<file path="config.mk">
export PLATFORM = ihp-sg13g2
export DESIGN_NAME = servo_slew_ctrl
export DESIGN_NICKNAME = d
export VERILOG_FILES = /design/src/rtl/servo_ctrl_pkg.sv /design/src/rtl/servo_frame_tick.sv /design/src/rtl/servo_slew_ctrl.sv
export SDC_FILE = /design/constraint.sdc
export NUM_CORES = 1
export LEC_CHECK = 0
export ABC_AREA = 1
export BUFFER_PORTS_ARGS = -buffer_cell sg13g2_buf_4
export CORE_ASPECT_RATIO = 0.5
export CORE_MARGIN = 18
export CORE_UTILIZATION = 50
export DETAILED_ROUTE_END_ITERATION = 16
export GPL_ROUTABILITY_DRIVEN = 1
export PLACE_DENSITY = 0.69
export SYNTH_ARGS = -nofsm -noshare
export SYNTH_HDL_FRONTEND = slang
export SYNTH_HIERARCHICAL = 1
export SYNTH_SLANG_ARGS = --single-unit
</file>
<file path="constraint.sdc">
create_clock -name clk -period 2.42 [get_ports clk]
set_clock_uncertainty 0.05 [all_clocks]
set_input_delay 0.121 -clock clk [delete_from_list [all_inputs] [get_ports clk]]
set_output_delay 0.121 -clock clk [all_outputs]
set_load 0.05 [all_outputs]
</file>
<file path="src/rtl/servo_ctrl_pkg.sv">
// Shared constants and helpers for the servo slew controller: state codes, duty width,
// frame divider arithmetic and duty clamping.
package servo_ctrl_pkg;

  localparam int unsigned DUTY_W = 8;
  localparam int unsigned DIFF_W = DUTY_W + 1;
  localparam int unsigned HOLD_W = 8;
  localparam int unsigned STATE_W = 2;

  localparam logic [STATE_W-1:0] ST_IDLE = 2'd0;
  localparam logic [STATE_W-1:0] ST_RAMP = 2'd1;
  localparam logic [STATE_W-1:0] ST_HOLD = 2'd2;

  // Clocks per servo frame; degenerate rates collapse to a tick every cycle.
  function automatic int unsigned frame_div(input int unsigned clk_hz,
                                            input int unsigned frame_hz);
    int unsigned div;
    div = (frame_hz == 0) ? 1 : clk_hz / frame_hz;
    return (div == 0) ? 1 : div;
  endfunction

  function automatic logic [DUTY_W-1:0] clamp_duty(input logic [DUTY_W-1:0] v,
                                                   input logic [DUTY_W-1:0] lo,
                                                   input logic [DUTY_W-1:0] hi);
    if (v < lo) return lo;
    if (v > hi) return hi;
    return v;
  endfunction

endpackage

</file>
<file path="src/rtl/servo_frame_tick.sv">
// Free-running frame divider: counts 0..FRAME_DIV-1 and pulses frame_tick while the
// count sits at its last value.
module servo_frame_tick #(
  parameter int unsigned FRAME_DIV = 10
) (
  input  logic clk,
  input  logic rst,
  output logic frame_tick
);

  localparam int unsigned CNT_W = (FRAME_DIV > 1) ? $clog2(FRAME_DIV) : 1;
  localparam logic [CNT_W-1:0] CNT_LAST = CNT_W'(FRAME_DIV - 1);

  logic [CNT_W-1:0] cnt_q, cnt_d;
  logic             tick_q, tick_d;

  // Tick is registered from the next count so it lines up with count == last.
  always_comb begin
    cnt_d  = (cnt_q == CNT_LAST) ? '0 : cnt_q + CNT_W'(1);
    tick_d = (cnt_d == CNT_LAST);
  end

  always_ff @(posedge clk) begin
    if (rst) begin
      cnt_q  <= '0;
      tick_q <= (FRAME_DIV == 1);
    end else begin
      cnt_q  <= cnt_d;
      tick_q <= tick_d;
    end
  end

  assign frame_tick = tick_q;

endmodule

</file>
<file path="src/rtl/servo_slew_ctrl.sv">
// Servo position sequencer: ramps dutty toward each accepted target one STEP per frame,
// then settles for HOLD_FRAMES frames. Define SERVO_LIMIT_EN to clamp targets to [MIN_DUTY, MAX_DUTY].
module servo_slew_ctrl
  import servo_ctrl_pkg::*;
#(
  parameter int unsigned CLK_HZ      = 50000000,
  parameter int unsigned FRAME_HZ    = 50,
  parameter int unsigned STEP        = 1,
  parameter int unsigned HOLD_FRAMES = 10,
  parameter int unsigned INIT_DUTY   = 128,
  parameter int unsigned MIN_DUTY    = 0,
  parameter int unsigned MAX_DUTY    = 255
) (
  input  logic              clk,
  input  logic              rst,
  input  logic              cmd_valid,
  input  logic [DUTY_W-1:0] cmd_pos,
  output logic              cmd_ready,
  output logic [DUTY_W-1:0] dutty,
  output logic              busy,
  output logic              done,
  output logic              frame_tick
);

`ifdef SERVO_LIMIT_EN
  localparam bit LIMIT_EN = 1'b1;
`else
  localparam bit LIMIT_EN = 1'b0;
`endif

  localparam int unsigned       FRAME_DIV = frame_div(CLK_HZ, FRAME_HZ);
  localparam logic [DUTY_W-1:0] MIN_L     = DUTY_W'(MIN_DUTY);
  localparam logic [DUTY_W-1:0] MAX_L     = DUTY_W'(MAX_DUTY);
  localparam logic [DUTY_W-1:0] INIT_L    = LIMIT_EN ? clamp_duty(DUTY_W'(INIT_DUTY), MIN_L, MAX_L)
                                                     : DUTY_W'(INIT_DUTY);
  localparam logic [DUTY_W-1:0] STEP_L    = DUTY_W'(STEP);
  localparam logic [DIFF_W-1:0] STEP_D    = DIFF_W'(STEP);
  localparam logic [HOLD_W-1:0] HOLD_LAST = HOLD_W'(HOLD_FRAMES);

  logic [STATE_W-1:0] state_q, state_d;
  logic [DUTY_W-1:0]  dutty_q, dutty_d;
  logic [DUTY_W-1:0]  target_q, target_d;
  logic [HOLD_W-1:0]  hold_q, hold_d;
  logic               ready_q, ready_d;
  logic               busy_q, busy_d;
  logic               done_q, done_d;

  logic               tick_c;
  logic [DUTY_W-1:0]  pos_lim_c;
  logic [DIFF_W-1:0]  diff_c;

  servo_frame_tick #(
    .FRAME_DIV(FRAME_DIV)
  ) u_frame_tick (
    .clk        (clk),
    .rst        (rst),
    .frame_tick (tick_c)
  );

  assign pos_lim_c = LIMIT_EN ? clamp_duty(cmd_pos, MIN_L, MAX_L) : cmd_pos;

  // Distance to target, one bit wider so the magnitude never wraps.
  assign diff_c = (target_q > dutty_q) ? ({1'b0, target_q} - {1'b0, dutty_q})
                                       : ({1'b0, dutty_q} - {1'b0, target_q});

  always_comb begin
    state_d  = state_q;
    dutty_d  = dutty_q;
    target_d = target_q;
    hold_d   = hold_q;

    case (state_q)
      ST_IDLE: begin
        if (cmd_valid && ready_q) begin
          target_d = pos_lim_c;
          state_d  = ST_RAMP;
        end
      end
      ST_RAMP: begin
        if (tick_c) begin
          if (diff_c <= STEP_D) begin
            dutty_d = target_q;
            hold_d  = '0;
            state_d = ST_HOLD;
          end else if (target_q > dutty_q) begin
            dutty_d = dutty_q + STEP_L;
          end else begin
            dutty_d = dutty_q - STEP_L;
          end
        end
      end
      ST_HOLD: begin
        if (hold_q == HOLD_LAST) begin
          state_d = ST_IDLE;
        end else if (tick_c) begin
          hold_d = hold_q + HOLD_W'(1);
        end
      end
      default: state_d = ST_IDLE;
    endcase

    // Flags are registered from the next state so they track state_q exactly.
    ready_d = (state_d == ST_IDLE);
    busy_d  = (state_d != ST_IDLE);
    done_d  = (state_d == ST_HOLD) && (hold_d == HOLD_LAST);
  end

  always_ff @(posedge clk) begin
    if (rst) begin
      state_q  <= ST_IDLE;
      dutty_q  <= INIT_L;
      target_q <= INIT_L;
      hold_q   <= '0;
      ready_q  <= 1'b1;
      busy_q   <= 1'b0;
      done_q   <= 1'b0;
    end else begin
      state_q  <= state_d;
      dutty_q  <= dutty_d;
      target_q <= target_d;
      hold_q   <= hold_d;
      ready_q  <= ready_d;
      busy_q   <= busy_d;
      done_q   <= done_d;
    end
  end

  assign cmd_ready  = ready_q;
  assign dutty      = dutty_q;
  assign busy       = busy_q;
  assign done       = done_q;
  assign frame_tick = tick_c;

endmodule

</file>
==> summary.md, run 1 <==
| Metric | Value |
|---|---|
| Max-Cap Viols | `0` |
| Simple-Gate Fraction of Synth Area | `0.364` |
| Fin area | `7110 um^2` |
| Initial Utilization | `0.514` |
| NumNets Final | `590` |
| Vias/cell | `5.23` |
| Placer congestion estimate | `0.443` |
| CTS Buf Count | `9` |
| Largest cells by area after synthesis | `dfrbpq_1 (41%), nand2_1 (9.7%), nor2_1 (8.2%)` |
| Synth Flop Type | `dfrbpq_1` |
| Num ports | `23` |
| R2R depth | `20` |
| N_diodes | `0` |
| Bufs on Longest Clock Path | `2` |
| Hold crit path type | `in2reg` |
| Number of max-fanout violations in the final report | `0` |
| Share of cells above drive strength 1 | `0.139` |
| Tap cell count | `0` |
| Hold path cells | `2` |
| Core Region | `11700 um^2` |
| DRT iter0 DRCs | `176` |
| Via count | `3050` |
| CP startpoint kind | `flop` |
| Wire per inst | `17.9 um` |
| Syn_area_per_cell | `12.7 um^2` |
| FF-to-FF End | `done$_SDFF_PP0_` |
| Worst path slowest cell | `dfrbpq_2` |
| Fin util | `0.609` |
| Compound-Gate Fraction of Synth Area | `0.111` |
| Worst skew pair latency | `0.17 ns` |
| Hold buffers post-CTS | `0` |
| Xor and xnor area share after synthesis | `0.0339` |
| Biggest area consumer among synthesized cells | `dfrbpq_1` |
| Leak | `309 nW` |
| I/O Buffers | `22` |
| Outcome | `finished, final reports clean` |
| Fin crit period | `2.23 ns` |
| H-Tree Depth | `3` |
| R2R Setup Slk | `0.19 ns` |
| Crit-path max cell delay | `0.21 ns` |
| Die footprint | `21700 um^2` |
| CTS tree | `built` |
| Worst Hold End | `u_frame_tick/cnt_q[10]$_SDFF_PP0_` |
| Most used cell, CP | `nand2_1` |
| Hold Violations, Final | `0` |
| Mux cell area share after synthesis | `0` |
| Fin Setup TNS | `0 ns` |
| Hold Crit Start | `rst` |
| # rows | `20` |
| Hpwl dp | `8230 um` |
| Crit path max fanout | `8` |
| PD cells | `277 nW/um^2` |
| Cells after Synth | `474` |
| Top post-synthesis cells by count | `nand2_1 (80), inv_1 (68), nor2_1 (68), dfrbpq_1 (50), a21oi_1 (39)` |
| Largest net degree at the start of global routing | `9` |
| Sequential share of the synthesized area | `0.408` |
| Clock-pin transition on the worst setup and hold timing paths | `0.03 ns` |
| # clock sinks | `50` |
| Most frequent cell after synthesis | `nand2_1` |
| Final hold slack | `0.0578 ns` |
| Die X | `191 um` |
| Fmax | `449 MHz` |
| Synth-to-Final Area Change | `18.5%` |
| Critical path class | `reg2reg` |
| Die Ht | `113 um` |
| DR pass1 iterations | `4` |
| Global Route Usage Sum | `0.0680` |
| First-pass GRT wire length | `17400 um` |
| Final setup viols | `0` |
| Placed cell area | `6730 um^2` |
| Syn. warnings | `4` |
| Power consumption | `0.00197 W` |
| CTS root buf | `buf_8` |
| Crit end category | `flop` |
| Synthesized flop and latch total | `50` |
| Peak VDD IR | `4.73 mV` |
| Final antenna-violating net count | `0` |
| Critical Path RT | `2.42 ns` |
| Slew Limit Fails | `0` |
| Remaining global-route overflow | `0` |
| Slew HR | `0.910` |
| Worst Max-Slew Pin Slew | `0.227 ns` |
| Tcrit/Tclk final | `0.921` |
| Vias in the first global route | `3091` |
| Post-Syn Area | `6000 um^2` |
| Final wirelength | `10400 um` |
| Crit path arrival time | `2.23 ns` |
| Worst r2r src | `dutty[1]$_SDFFE_PP0P_` |
| Main combinational cell family by area after synthesis | `simple AND/OR/NAND/NOR gates` |
| Yosys top cell area share | `0.408` |
| Drc violations | `0` |
| Initial antenna violation count | `0` |
| Cell variety after synth | `29` |
| Crit-path cells | `inv_1, nor2_2, nor2_1, nand2_1, nor3_1, a22oi_1, nand2_2, nand2_2, buf_4, o21ai_1, nand3_1, nand2_2, nand4_1, nand2_2, nand2_1, nand2_1, nand2_1, nor2b_1, nand2_1, nor2b_1` |
## cell usage in the layout (no fill, tap or decap), drive strengths merged
cell type  synthesis  routed
a21o               2       2
a21oi             40      40
a221oi             4       4
a22oi              3       3
and2               6       6
buf                6      61
dfrbpq            50      50
inv               74      80
nand2             97      97
nand2b            13      13
nand3             35      35
nand3b             2       2
nand4              6       6
nor2              76      76
nor2b              8       8
nor3              15      15
nor4               1       1
o21ai             20      20
tiehi              2      50
xnor2             13      13
xor2               1       1
## how the worst max path moves through the flow
| stage | start | endpoint | slack [ns] |
|---|---|---|---|
| detailed placement | dutty[2]$_SDFFE_PP0P_ | done$_SDFF_PP0_ | 0.02 |
| finish | dutty[1]$_SDFFE_PP0P_ | done$_SDFF_PP0_ | 0.19 |
| floorplan | dutty[2]$_SDFFE_PP0P_ | done$_SDFF_PP0_ | 0.29 |
| CTS | dutty[2]$_SDFFE_PP0P_ | done$_SDFF_PP0_ | 0.02 |
| global placement | dutty[2]$_SDFFE_PP0P_ | done$_SDFF_PP0_ | 0.12 |
| global route | dutty[1]$_SDFFE_PP0P_ | done$_SDFF_PP0_ | -0.05 |
## final cells by class
| class | instances | area (um^2) |
|---|---|---|
| Sequential cell | 50 | 2460 |
| Inverter | 74 | 426 |
| Fill cell | 690 | 4570 |
| Multi-Input combinational cell | 342 | 3070 |
| Clock inverter | 6 | 32.7 |
| Tie cell | 50 | 363 |
| Timing Repair Buffer | 52 | 553 |
| Clock buffer | 9 | 212 |
## state kept, by name, summed over array words and instances, names as in the netlist
register,cells
u_frame_tick/cnt_q,20
dutty,8
hold_q,8
target_q,8
state_q,2
busy,1
cmd_ready,1
done,1
u_frame_tick/frame_tick,1
## layer usage
layer   up-vias  wire [um]  global-route usage
Metal2     1291       5870               0.178
Metal1     1706          -                   -
Metal5        -         10                   0
Metal3       51       4300               0.104
Metal4        2        248                   0
## report_power, final
group	total (W)	internal (W)	switching [W]
combinational	0.000332	0.000127	0.000205
sequential	0.00115	0.00114	0.0000104
clock	0.000486	0.000281	0.000205
## critical path: cells and delay by family (launching register included)
family,cells,cell delay (ns)
AO/OA/AOI/OAI,2,0.26
AND/OR/NAND/NOR,16,1.37
flip-flops,1,0.21
buffers and inverters,2,0.22
## kinds of logic (layout without fill, tap and decap cells)
| group | after synthesis | count (layout) |
|---|---|---|
| other | 2 | 50 |
| buffers and inverters | 80 | 141 |
| xor gates and xnor gates | 14 | 14 |
| and+or+nand+nor | 259 | 259 |
| AOI/OAI and AO/OA | 69 | 69 |
| DFF | 50 | 50 |
## through the flow
stage,cells,setup slack [ns]
final,583,0.192
after global routing,583,-0.0515
after CTS,569,0.0152
after detailed placement,553,0.0205
after global placement,553,0.117
after floorplan,522,0.289
## timing repair
| item | in CTS | in global routing |
|---|---|---|
| hold endpoints to repair | 0 | 0 |
| endpoints found under the setup margin | 1 | 12 |
| gates cloned | 0 | 0 |
| setup buffers | 1 | 14 |
| pin swaps | 1 | 5 |
| resized for setup | 0 | 10 |
Note: power is estimated with default switching activity, not from simulation.
==> run 2, diff against run 1 <==
Settings changed: CORE_ASPECT_RATIO 0.5 to 1.1.
==> run 2 against run 1 <==
Largest power group unchanged. Final area decreased by 1.9%. Critical path type unchanged. Via count increased by 2.9%. Setup slack got worse by 0.0073 ns. Largest cell class unchanged. Combinational power decreased by 4%. Highest routed layer unchanged. Critical endpoint unchanged. Critical path depth increased by 3.
==> summary.md, run 2 (same netlist as run 1, synthesis figures left out) <==
| Metric | Value |
|---|---|
| Placer congestion estimate | `0.452 (+2.1%)` |
| Largest net degree at the start of global routing | `9 (unchanged)` |
| Hpwl dp | `8400 um (+2.1%)` |
| Clock-pin transition on the worst setup and hold timing paths | `0.05 ns (+0.02 ns)` |
| Fin util | `0.591 (-0.0178)` |
| Power consumption | `0.00180 W (-8.8%)` |
| Crit path max fanout | `7 (-1)` |
| Outcome | `finished, final reports clean` |
| Final wirelength | `10500 um (+0.92%)` |
| PD cells | `257 nW/um^2 (-7.0%)` |
| Vias/cell | `5.47 (+4.5%)` |
| Number of max-fanout violations in the final report | `0 (unchanged)` |
| Wire per inst | `18.3 um (+2.5%)` |
| Num ports | `23 (unchanged)` |
| CTS tree | `built` |
| Most frequent cells in the layout | `nand2_1 (79), inv_1 (74), nor2_1 (67)` |
| Via count | `3139 (+2.9%)` |
| # rows | `30 (+50%)` |
| Slew HR | `0.850 (-0.0591)` |
| Hold crit path type | `in2reg` |
| Core Region | `11800 um^2 (+1.1%)` |
| CTS root buf | `buf_4` |
| H-Tree Depth | `3 (unchanged)` |
| Top reg by flops | `u_frame_tick/cnt_q` |
| Peak VDD IR | `3.47 mV (-27%)` |
| N_diodes | `0 (unchanged)` |
| Tap cell count | `0 (unchanged)` |
| Die X | `140 um (-26%)` |
| Global Route Usage Sum | `0.0722 (+0.00418)` |
| DR pass1 iterations | `4 (unchanged)` |
| Final antenna-violating net count | `0 (unchanged)` |
| Max reg flops | `20 (unchanged)` |
| NumNets Final | `581 (-1.5%)` |
| Final hold slack | `0.0281 ns (-0.0298 ns)` |
| Drc violations | `0 (unchanged)` |
| First-pass GRT wire length | `17300 um (-0.37%)` |
| Bufs on Longest Clock Path | `2 (unchanged)` |
| Crit end category | `flop` |
| Critical Path RT | `2.49 ns (+0.07 ns)` |
| Tcrit/Tclk final | `0.924 (+0.00301)` |
| Die Ht | `151 um (+33%)` |
| I/O Buffers | `22 (unchanged)` |
| Most common cell after layout, fill and taps aside | `nand2_1` |
| DRT iter0 DRCs | `212 (+20%)` |
| CP startpoint kind | `flop` |
| Fmax | `447 MHz (-0.33%)` |
| # clock sinks | `50 (unchanged)` |
| Initial antenna violation count | `0 (unchanged)` |
| Synth-to-Final Area Change | `16.3%` |
| Remaining global-route overflow | `0 (unchanged)` |
| Die footprint | `21200 um^2 (-2.2%)` |
| Worst skew pair latency | `0.24 ns (+0.07 ns)` |
| Initial Utilization | `0.508 (-0.00552)` |
| Hold Violations, Final | `0 (unchanged)` |
| Vias in the first global route | `3002 (-2.9%)` |
| Critical path class | `reg2reg` |
| Slew Limit Fails | `0 (unchanged)` |
| Max-Cap Viols | `0 (unchanged)` |
| CTS Buf Count | `9 (unchanged)` |
| Share of cells above drive strength 1 | `0.136 (-0.00305)` |
| Fin Setup TNS | `0 ns (unchanged)` |
| Fin crit period | `2.24 ns (+0.00728 ns)` |
| Pre-CTS WS | `0.0474 ns (+0.0269 ns)` |
| Worst Max-Slew Pin Slew | `0.375 ns (+0.148 ns)` |
| Crit path arrival time | `2.30 ns (+0.07 ns)` |
| Leak | `324 nW (+4.8%)` |
| Setup slack after layout | `0.184 ns (-0.00728 ns)` |
| Final setup viols | `0 (unchanged)` |
==> run 2: worst max-delay path, cell delays in order (launching register included) <==
cell	delay, ns
dfrbpq_1	0.25
xnor2_1	0.16
nand3_1	0.12
nand2_1	0.08
nand2_2	0.05
nand2_2	0.04
nand2_2	0.05
nand2_2	0.03
nand2_2	0.10
nand2_2	0.07
buf_2	0.12
nand2_2	0.05
nand2_1	0.04
xnor2_1	0.09
nand2_1	0.08
nor2_2	0.07
nand4_1	0.14
nand2_2	0.12
nand2_1	0.08
nand2_1	0.06
nand2_1	0.06
nor2b_1	0.07
nand2_1	0.06
nor2b_1	0.05
==> run 2: per-layer routing <==
metal,GRT usage,up-vias,part of all wire,routed length (um)
Metal5,0,-,0.00029,3
Metal4,0,2,0.052,549
Metal3,0.103,93,0.40,4260
Metal2,0.199,1341,0.54,5710
Metal1,-,1703,-,-
==> run 2: where the power goes <==
part / internal [W] / total, W / switching (W)
registers: 0.00113 / 0.00115 / 0.0000111
clock network: 0.000145 / 0.000332 / 0.000187
logic: 0.000124 / 0.000319 / 0.000195
==> run 2: cell type report <==
cell class	instances	area, um^2
flip-flops and latches	50	2450
tie cells	50	363
inverters	74	425
multi-input cells	342	3070
clock inverters	6	32.7
clock buffers	9	131
fillers	697	4830
repair buffers	43	508
==> run 2: stage by stage <==
| stage | area, um^2 | instances |
|---|---|---|
| detailed placement | 6720 | 551 |
| global route | 6980 | 574 |
| finish | 6980 | 574 |
| floorplan | 6350 | 522 |
| CTS | 6900 | 567 |
| global placement | 6720 | 551 |
==> run 2: worst paths after layout <==
| kind | from | endpoint | slack (ns) | cells past startpoint |
|---|---|---|---|---|
| worst max-delay path | dutty[1]$_SDFFE_PP0P_ | done$_SDFF_PP0_ | 0.18 | 23 |
| worst min-delay path | cmd_pos[2] | target_q[2]$_SDFFE_PP0P_ | 0.03 | 3 |
| worst max register to register | dutty[1]$_SDFFE_PP0P_ | done$_SDFF_PP0_ | 0.18 | 23 |
| worst min register to register | u_frame_tick/cnt_q[10]$_SDFF_PP0_ | u_frame_tick/cnt_q[10]$_SDFF_PP0_ | 0.25 | 2 |
==> run 2: timing repair <==
item                       4_1_cts  5_1_grt
hold endpoints to repair         5        0
hold buffers                     1        0
gates resized for setup          0        5
setup endpoints to repair        0       14
setup buffers                    0        7
==> run 3, diff against run 2 <==
Settings changed: RECOVER_POWER set to 50.
==> run 3 against run 2 <==
Non-clock buffer count unchanged. Final area decreased by 1.6%. Setup slack better by 0.012 ns. Largest power group unchanged. Critical path depth unchanged.
==> summary.md, run 3 (same netlist as run 1, synthesis figures left out) <==
| Metric | Value |
|---|---|
| Outcome | `finished, final reports clean` |
| Vias/cell | `5.53 (+1.2%)` |
| Max reg flops | `20 (unchanged)` |
| Slew HR | `0.841 (-0.00974)` |
| Hpwl dp | `8400 um (unchanged)` |
| I/O Buffers | `22 (unchanged)` |
| Worst Max-Slew Pin Slew | `0.399 ns (+0.0244 ns)` |
| CTS root buf | `buf_4` |
| Hold crit path type | `in2reg` |
| DR pass1 iterations | `4 (unchanged)` |
| Crit path max fanout | `7 (unchanged)` |
| Placed cell area | `6720 um^2 (unchanged)` |
| Most common cell after layout, fill and taps aside | `nand2_1` |
| Remaining global-route overflow | `0 (unchanged)` |
| Die Ht | `151 um (unchanged)` |
| Peak VDD IR | `3.48 mV (+0.18%)` |
| Final setup viols | `0 (unchanged)` |
| DRT iter0 DRCs | `202 (-4.7%)` |
| Crit end category | `flop` |
| Synth-to-Final Area Change | `14.4%` |
| Die footprint | `21200 um^2 (unchanged)` |
| Largest net degree at the start of global routing | `9 (unchanged)` |
| Critical Path RT | `2.49 ns (about the same)` |
| Fin area | `6870 um^2 (-1.6%)` |
| Top reg by flops | `u_frame_tick/cnt_q` |
| Global Route Usage Sum | `0.0722 (unchanged)` |
| Number of max-fanout violations in the final report | `0 (unchanged)` |
| Bufs on Longest Clock Path | `2 (unchanged)` |
| Leak | `327 nW (+0.87%)` |
| # clock sinks | `50 (unchanged)` |
| Final antenna-violating net count | `0 (unchanged)` |
| Final wirelength | `10500 um (about the same)` |
| Critical path class | `reg2reg` |
| DR WL Metal4 | `530 um (-3.5%)` |
| First-pass GRT wire length | `17300 um (unchanged)` |
| Tcrit/Tclk final | `0.919 (-0.00483)` |
| Slew Limit Fails | `0 (unchanged)` |
| Via count | `3176 (+1.2%)` |
| H-Tree Depth | `3 (unchanged)` |
| Initial Utilization | `0.508 (unchanged)` |
| NumNets Final | `581 (unchanged)` |
| Non-filler cells in the finished layout | `574 (unchanged)` |
| Hold Violations, Final | `0 (unchanged)` |
| N_diodes | `0 (unchanged)` |
| Clock-pin transition on the worst setup and hold timing paths | `0.05 ns (about the same)` |
| Num ports | `23 (unchanged)` |
| CP startpoint kind | `flop` |
| Core Region | `11800 um^2 (unchanged)` |
| CTS tree | `built` |
| Initial antenna violation count | `0 (unchanged)` |
| Placed cell count | `551 (unchanged)` |
| Fin crit period | `2.22 ns (-0.0117 ns)` |
| Fmax | `450 MHz (+0.53%)` |
| Share of cells above drive strength 1 | `0.108 (-0.0279)` |
| Most frequent cells in the layout | `nand2_1 (80), inv_1 (74), nor2_1 (67)` |
| CTS Buf Count | `9 (unchanged)` |
| Die X | `140 um (unchanged)` |
| Max-Cap Viols | `0 (unchanged)` |
| Tap cell count | `0 (unchanged)` |
| DR WL Metal3 | `4280 um (+0.54%)` |
| Drc violations | `0 (unchanged)` |
| Vias in the first global route | `3002 (unchanged)` |
| Crit path arrival time | `2.29 ns (about the same)` |
| Worst skew pair latency | `0.24 ns (about the same)` |
| Wl on Metal2 | `5710 um (about the same)` |
| Placer congestion estimate | `0.452 (unchanged)` |
| Wire per inst | `18.3 um (about the same)` |
| # rows | `30 (unchanged)` |
| PD cells | `261 nW/um^2 (+1.5%)` |
run 3: cell count changes in the layout (fill, tap and decap cells not counted):
cell     change
nor3_1       +2
nor3_2       -2
buf_4       -13
buf_1       +13
nand2_2      -1
nand2_1      +1
run 3: final timing paths:
kind / start / depth (start not counted) / slack, ns / endpoint
max reg2reg: target_q[1]$_SDFFE_PP0P_ / 23 / 0.20 / done$_SDFF_PP0_
max: target_q[1]$_SDFFE_PP0P_ / 23 / 0.20 / done$_SDFF_PP0_
min: cmd_pos[2] / 3 / 0.03 / target_q[2]$_SDFFE_PP0P_
min reg2reg: u_frame_tick/cnt_q[0]$_SDFF_PP0_ / 1 / 0.24 / u_frame_tick/cnt_q[0]$_SDFF_PP0_
run 3: metrics by stage:
| stage | util | total power [W] | hold slack, ns | setup TNS (ns) | worst slack [ns] |
|---|---|---|---|---|---|
| 2_1_floorplan | - | 0.00140 | 0.130 | 0 | 0.289 |
| 3_3_place_gp | 0.569 | 0.00147 | 0.228 | 0 | 0.132 |
| 3_5_place_dp | 0.569 | 0.00147 | 0.235 | 0 | 0.0474 |
| 4_1_cts | 0.584 | 0.00180 | 0.0257 | 0 | 0.0158 |
| 5_1_grt | 0.581 | 0.00187 | 0.00604 | -0.00526 | -0.00526 |
| 6_report | 0.581 | 0.00179 | 0.0276 | 0 | 0.196 |
run 3: critical path, stage by stage, from the launching register on:
cell and delay, ns:
dfrbpq_1 0.25, xnor2_1 0.16, nand3_1 0.12, nand2_1 0.08, nand2_2 0.05, nand2_2 0.04
nand2_2 0.05, nand2_2 0.03, nand2_2 0.10, nand2_2 0.07, buf_2 0.12, nand2_2 0.05
nand2_1 0.04, xnor2_1 0.09, nand2_1 0.08, nor2_2 0.07, nand4_1 0.14, nand2_2 0.12
nand2_1 0.08, nand2_1 0.06, nand2_1 0.06, nor2b_1 0.07, nand2_1 0.06, nor2b_1 0.05
run 3: repair_timing:
item,4_1_cts,5_1_grt
endpoints found under the setup margin,0,14
hold endpoints to repair,5,0
setup buffers,0,7
resized for setup,0,5
hold buffers,1,0
run 3: area by class of cell:
type	count	area (um^2)
multi-input cells	342	3050
clock buffers	9	131
flip-flops and latches	50	2450
tie cells	50	363
fillers	709	4940
clock inverters	6	32.7
inverters	74	425
repair buffers	43	414
run 3: per-layer routing:
layer / share of wire / vias to the layer above / GRT usage
Metal5: 0 / - / 0
Metal4: 0.050 / 0 / 0
Metal3: 0.41 / 108 / 0.103
Metal2: 0.54 / 1368 / 0.199
Metal1: - / 1700 / -
run 3: power by group:
part | switching, W | internal, W
sequential | 0.0000107 | 0.00113
combinational | 0.000195 | 0.000122
clock | 0.000188 | 0.000145
